[config.mk]
export PLATFORM = asap7
export DESIGN_NAME = fe_pipe_ctrl
export DESIGN_NICKNAME = d
export VERILOG_FILES = /design/src/rtl/fe_ctrl_pkg.sv /design/src/rtl/fe_ctrl_cnt.sv /design/src/rtl/fe_pipe_ctrl.sv
export SDC_FILE = /design/constraint.sdc
export NUM_CORES = 1
export LEC_CHECK = 0
export ABC_AREA = 0
export BUFFER_PORTS_ARGS = -buffer_cell BUFx2_ASAP7_75t_R
export CAP_MARGIN = 20
export CORE_MARGIN = 2.5
export CORE_UTILIZATION = 55
export CORNER = TC
export DETAILED_ROUTE_END_ITERATION = 7
export PLACE_DENSITY = 0.92
export RECOVER_POWER = 50
export SETUP_SLACK_MARGIN = 20.0
export SLEW_MARGIN = 20
export SYNTH_ARGS = -nofsm -noshare
export SYNTH_HDL_FRONTEND = slang
export SYNTH_SLANG_ARGS = --single-unit
[constraint.sdc]
# times in ps, capacitances in fF
create_clock -name clk -period 657 [get_ports clk]
set_clock_uncertainty 20 [all_clocks]
set_input_delay 65.7 -clock clk [delete_from_list [all_inputs] [get_ports clk]]
set_output_delay 65.7 -clock clk [all_outputs]
set_load 2 [all_outputs]
[src/rtl/fe_ctrl_pkg.sv]
// Shared encodings and defaults for the fetch/decode pipeline controller.
package fe_ctrl_pkg;

  typedef enum logic [1:0] {
    ST_WARM  = 2'd0,
    ST_RUN   = 2'd1,
    ST_FLUSH = 2'd2,
    ST_DRAIN = 2'd3
  } fe_state_e;

  typedef enum logic [1:0] {
    CAUSE_NONE    = 2'd0,
    CAUSE_FLUSH   = 2'd1,
    CAUSE_MISPRED = 2'd2,
    CAUSE_TRAP    = 2'd3
  } fe_cause_e;

  localparam int DEF_WARMUP_CYCLES = 10;
  localparam int DEF_FLUSH_DRAIN   = 2;
  localparam int DEF_CNT_W         = 4;

endpackage

[src/rtl/fe_ctrl_cnt.sv]
// Loadable up/down counter shared by warm-up (counts up) and drain (counts down).
module fe_ctrl_cnt #(
  parameter int CNT_W = 4
) (
  input  logic             clk,
  input  logic             rst,
  input  logic             load,
  input  logic [CNT_W-1:0] load_val,
  input  logic             inc,
  input  logic             dec,
  output logic [CNT_W-1:0] cnt
);

  // load beats inc beats dec; only one is ever requested per state
  always_ff @(posedge clk or posedge rst) begin
    if (rst)       cnt <= '0;
    else if (load) cnt <= load_val;
    else if (inc)  cnt <= cnt + 1'b1;
    else if (dec)  cnt <= cnt - 1'b1;
  end

endmodule

[src/rtl/fe_pipe_ctrl.sv]
// Fetch/decode pipeline controller: merges stall/flush sources into the
// fetch-to-decode register controls, sequences flush recovery and gates the BTB.
module fe_pipe_ctrl
  import fe_ctrl_pkg::*;
#(
  parameter int WARMUP_CYCLES = DEF_WARMUP_CYCLES,
  parameter int FLUSH_DRAIN   = DEF_FLUSH_DRAIN,
  parameter int CNT_W         = DEF_CNT_W
) (
  input  logic       clk,
  input  logic       cpurst,
  input  logic       de_stall,
  input  logic       de_store_load_conflict,
  input  logic       exe_store_load_conflict,
  input  logic       readram_stall,
  input  logic       mem_stall,
  input  logic       mult_stall,
  input  logic       fet_flush,
  input  logic       branch_predict_err,
  input  logic       mem2wb_exp_ffout,
  input  logic       interrupt,
  input  logic       cross_bd_ff,
  input  logic       de2fe_branch,
  input  logic       de2ex_inst_valid,
  output logic       fet_stall,
  output logic       fe2de_ctl_en,
  output logic       fe2de_data_en,
  output logic       fe2de_bubble,
  output logic       pc_redirect,
  output logic [1:0] redirect_cause,
  output logic       trap_pending,
  output logic       btb_valid,
  output logic       btb_wr,
  output logic [1:0] ctrl_state
);

  localparam logic [CNT_W-1:0] WARM_LAST = CNT_W'(WARMUP_CYCLES - 1);
  localparam logic [CNT_W-1:0] DRAIN_LD  = CNT_W'(FLUSH_DRAIN);

  fe_state_e        state;
  fe_cause_e        evt_cause;
  logic [CNT_W-1:0] cnt;
  logic             in_run, in_rcv, trap, flush_evt, retrap, enter_flush, btb_armed;

  assign fet_stall = de_stall | de_store_load_conflict | exe_store_load_conflict |
                     readram_stall | mem_stall | mult_stall;

  // a pending interrupt waits for an unstalled cycle; a writeback exception does not
  assign trap        = mem2wb_exp_ffout | (trap_pending & ~fet_stall);
  assign in_run      = (state == ST_RUN);
  assign in_rcv      = (state == ST_FLUSH) | (state == ST_DRAIN);
  assign flush_evt   = in_run & (trap | branch_predict_err | fet_flush);
  // during recovery only a trap matters; mispredict/flush refer to squashed work
  assign retrap      = in_rcv & trap;
  assign enter_flush = flush_evt | retrap;
  assign evt_cause   = trap ? CAUSE_TRAP : (branch_predict_err ? CAUSE_MISPRED : CAUSE_FLUSH);

  assign fe2de_ctl_en  = in_run & ~de_stall & ~de_store_load_conflict;
  assign fe2de_data_en = fe2de_ctl_en & ~fet_stall;
  assign fe2de_bubble  = in_run ? (flush_evt | (cross_bd_ff & ~de_stall)) : 1'b1;
  assign btb_wr        = btb_armed & de2ex_inst_valid & btb_valid;
  assign ctrl_state    = state;

  fe_ctrl_cnt #(.CNT_W(CNT_W)) u_cnt (
    .clk      (clk),
    .rst      (cpurst),
    .load     (state == ST_FLUSH),
    .load_val (DRAIN_LD),
    .inc      (state == ST_WARM),
    .dec      (state == ST_DRAIN),
    .cnt      (cnt)
  );

  // main sequencer; redirect pulse and cause are registered on entry to FLUSH
  always_ff @(posedge clk or posedge cpurst) begin
    if (cpurst) begin
      state          <= ST_WARM;
      btb_valid      <= 1'b0;
      pc_redirect    <= 1'b0;
      redirect_cause <= CAUSE_NONE;
    end else begin
      pc_redirect    <= 1'b0;
      redirect_cause <= CAUSE_NONE;
      case (state)
        ST_WARM: if (cnt == WARM_LAST) begin
          state     <= ST_RUN;
          btb_valid <= 1'b1;
        end
        ST_RUN: if (flush_evt) begin
          state          <= ST_FLUSH;
          pc_redirect    <= 1'b1;
          redirect_cause <= evt_cause;
        end
        ST_FLUSH: if (trap) begin
          pc_redirect    <= 1'b1;
          redirect_cause <= CAUSE_TRAP;
        end else begin
          state <= (FLUSH_DRAIN == 0) ? ST_RUN : ST_DRAIN;
        end
        ST_DRAIN: if (trap) begin
          state          <= ST_FLUSH;
          pc_redirect    <= 1'b1;
          redirect_cause <= CAUSE_TRAP;
        end else if (cnt == CNT_W'(1)) begin
          state <= ST_RUN;
        end
        default: state <= ST_WARM;
      endcase
    end
  end

  // interrupt latch; a new request in the taking cycle keeps it pending
  always_ff @(posedge clk or posedge cpurst) begin
    if (cpurst)                              trap_pending <= 1'b0;
    else if (interrupt)                      trap_pending <= 1'b1;
    else if (trap && (state != ST_WARM))     trap_pending <= 1'b0;
  end

  // BTB capture arm: set by a resolved branch, dropped after one capture or a flush
  always_ff @(posedge clk or posedge cpurst) begin
    if (cpurst)                         btb_armed <= 1'b0;
    else if (enter_flush || btb_wr)     btb_armed <= 1'b0;
    else if (de2fe_branch && in_run)    btb_armed <= 1'b1;
  end

endmodule

==> results.sh <==
export IMPL_period_share_pct=53.2
export IMPL_layout_cells_non_filler=153
export IMPL_areaGrowthSynthToFinish_pct=26.9
export IMPL_ff2ff_path_depth=4
export IMPL_drc=0
export IMPL_wl_m4_um=36
export IMPL_clock_sinks=12
export IMPL_num_vias=856
export IMPL_fillers=99
export IMPL_hold_violations=0
export IMPL_setup_violations=0
export IMPL_port_buffers=26
export IMPL_synth_cell_types=24
export IMPL_grtUsageTotal_pct=3.64
export IMPL_die_x_um=9.52
export IMPL_htree_levels=1
export IMPL_rsz0062_at_grt="no"
export IMPL_crit_type="reg2out"
export IMPL_grt_pass1_vias=848
export IMPL_netSwitchingPower_mw=0.0281
export IMPL_nets=139
export IMPL_cts_tree="built"
export IMPL_n_antenna_cell=0
export IMPL_vias_per_cell=5.59
export IMPL_min_period_ps=349
export IMPL_finalPower_mw=0.0768
export IMPL_numCtsBuffers=3
export IMPL_yosysSeqAreaShare_pct=40.5
export IMPL_grt_pass1_wl_um=404
export IMPL_relSlewSlack_pct=67.1
export IMPL_start_kind="flip-flop"
export IMPL_rrSetupSlack_ps=400
export IMPL_m2_length_um=75
export IMPL_worst_slew_pin_slew_ps=105
export IMPL_power_leakage_nw=9.95
export IMPL_rows=15
export IMPL_drv_slew=0
export IMPL_hp_start="interrupt"
export IMPL_synth_comb_area_leader="simple AND/OR/NAND/NOR gates"
export IMPL_cp_cell_sequence="INVx2 -> NAND2x1 -> OR5x2 -> BUFx2"
export IMPL_first_iter_violations=41
export IMPL_r2r_end="u_cnt.cnt[3]$_DFFE_PP0P_"
export IMPL_drive_gt1_share_pct=38.2
export IMPL_drt_total_wl_um=257
export IMPL_tns_ps=0
export IMPL_p_clk_share_pct=22.3
export IMPL_wire_per_inst_um=1.68
export IMPL_r2r_start="ctrl_state[1]$_DFFE_PP0P_"
export IMPL_fin_hold_ws_ps=21.3
export IMPL_slowest_stage="DFFASRHQNx1"
export IMPL_crit_fanout=8
export IMPL_maxCapViolCount=0
export IMPL_p_sw_share_pct=36.5
export IMPL_die_h_um=9.52
export IMPL_final_util_pct=79.4
export IMPL_p_comb_share_pct=36.8
export IMPL_max_stage_delay_ps=89
export IMPL_synth_compound_area_share_pct=19.1
export IMPL_gp_congestion=0.478
export IMPL_core_area_um2=17.9
export IMPL_status="complete, no violations"
export IMPL_synthSimpleGateAreaFrac_pct=25.8
export IMPL_syn_area_per_cell_um2=0.128
export IMPL_clk_pin_slew_ps=23
export IMPL_hold_depth=2
export IMPL_synthXorXnorAreaFrac_pct=1.43
export IMPL_dp_cells=149
export IMPL_seqCellArea_um2=4.55
export IMPL_io_pins=27
export IMPL_yosysWarnings=1
export IMPL_p_int_mw=0.0487
export IMPL_end_kind="output pin"
export IMPL_clk_latency_ps=41
export IMPL_hold_path_end="trap_pending$_DFFE_PP0P_"
export IMPL_synth_fa_ha_area_share_pct=0
export IMPL_highest_layer="M5"
export IMPL_post_dp_hpwl_um=216
export IMPL_clock_fmax_mhz=2860
export IMPL_hold_class="in2reg"
export IMPL_syn_inst=88
export IMPL_die_area_um2=90.6
export IMPL_grt_overflow=0
export IMPL_grt_max_degree=13
export IMPL_start_util_pct=62.6
export IMPL_cts_hold_buf=0
export IMPL_final_antenna_net_count=0
export IMPL_seqPwrFrac_pct=40.9
export IMPL_critPathRequiredTime_ps=571
export IMPL_dr_pass1_iters=2
export IMPL_ys_seq_elements=12
export IMPL_synth_cell_area_um2=11.2
export IMPL_ir_drop_mv=1.72
export IMPL_power_density_nw_per_um2=5390
export IMPL_cp_arrival_ps=264
export IMPL_post_cts_resized=0
export IMPL_cts_root_buf="BUFx2"
export IMPL_wl_m3_um=121
export IMPL_clock_path_buffers=2
export IMPL_multi_input_area_um2=5.21
export IMPL_cts_setup_buffers=0
layout make-up:
type | count | area share (%)
flip-flops and latches | 12 | 31.9
clock buffers | 4 | 2.76
inverters | 18 | 5.63
tie cells | 12 | 3.68
repair buffers | 26 | 13.3
well taps | 30 | 6.14
multi-input cells | 51 | 36.5
cell usage in the layout, fill, tap and decap left out, drive strengths merged:
master      n
BUF        30
INV        18
DFFASRHQN  12
TIEHI      12
NAND2       7
AO21        7
OR3         6
AND3        6
OA21        5
OA211       3
NOR2        3
AND2        3
OR4         2
OAI21       2
OA33        1
OR2         1
XNOR2       1
AOI22       1
AO221       1
NOR3        1
OR5         1
metal layers:
metal	vias up	GRT usage [%]
M6	0	0
M4	18	2.77
M3	60	7.13
M5	0	1.97
M2	434	6.08
M1	344	-
M7	-	0
cells in the mapped netlist:
master | n | area, um^2
INVx2 | 2 | 0.117
OR3x1 | 6 | 0.525
AO221x1 | 1 | 0.146
INVx1 | 16 | 0.700
OAI21x1 | 2 | 0.233
AOI22x1 | 1 | 0.146
BUFx3 | 2 | 0.175
DFFASRHQNx1 | 12 | 4.55
OA33x2 | 1 | 0.146
NOR3x2 | 1 | 0.292
OR4x1 | 2 | 0.204
NOR2x1 | 3 | 0.262
XNOR2x2 | 1 | 0.160
OR5x2 | 1 | 0.131
AO21x1 | 7 | 0.612
BUFx6f | 2 | 0.292
AND2x2 | 3 | 0.262
BUFx2 | 2 | 0.146
OA211x2 | 3 | 0.350
NAND2x1 | 7 | 0.612
AND3x1 | 6 | 0.525
OA21x2 | 5 | 0.510
OR2x2 | 1 | 0.0875
TIEHIx1 | 1 | 0.0437
worst max path at each step:
stage	from	endpoint	slack (ps)	cells after the start
after floorplan	ctrl_state[0]$_DFFE_PP0P_	fe2de_bubble	396	4
after global placement	ctrl_state[0]$_DFFE_PP0P_	fe2de_bubble	360	4
after detailed placement	ctrl_state[0]$_DFFE_PP0P_	fe2de_bubble	356	4
after CTS	ctrl_state[0]$_DFFE_PP0P_	fe2de_bubble	307	4
after global routing	ctrl_state[0]$_DFFE_PP0P_	fe2de_bubble	297	4
final	ctrl_state[0]$_DFFE_PP0P_	fe2de_bubble	308	4
through the flow:
step	instance area [um^2]	setup WS, ps
after floorplan	11.7	396
final	14.2	308
after detailed placement	13.9	356
after global placement	13.9	360
after CTS	14.3	307
after global routing	14.2	297
critical path, delay by kind of cell (launching register included):
| kind | cells | cell delay [ps] |
|---|---|---|
| and+or+nand+nor | 2 | 80 |
| DFF | 1 | 89 |
| buffers and inverters | 2 | 52 |
registers in the layout, indices dropped and copies added (netlist names):
register	cells
btb_armed	1
btb_valid	1
ctrl_state	2
pc_redirect	1
redirect_cause	2
trap_pending	1
u_cnt.cnt	4
power groups by stage:
| stage | Sequential, mW | Clock, mW | Combinational, mW |
|---|---|---|---|
| 6_report | 0.0314 | 0.0171 | 0.0283 |
| 5_1_grt | 0.0320 | 0.0179 | 0.0297 |
| 4_1_cts | 0.0314 | 0.0172 | 0.0284 |
| 3_5_place_dp | 0.0321 | 0 | 0.0282 |
| 3_3_place_gp | 0.0317 | 0 | 0.0279 |
| 2_1_floorplan | 0.0273 | 0 | 0.0305 |
logic make-up (layout without fill, tap and decap cells):
family | Yosys count | count (layout)
compound gates | 20 | 20
xor+xnor | 1 | 1
buf+inv | 24 | 48
flops | 12 | 12
other cells | 1 | 12
simple gates | 30 | 30
No activity file was read; power rests on OpenSTA's default activity.
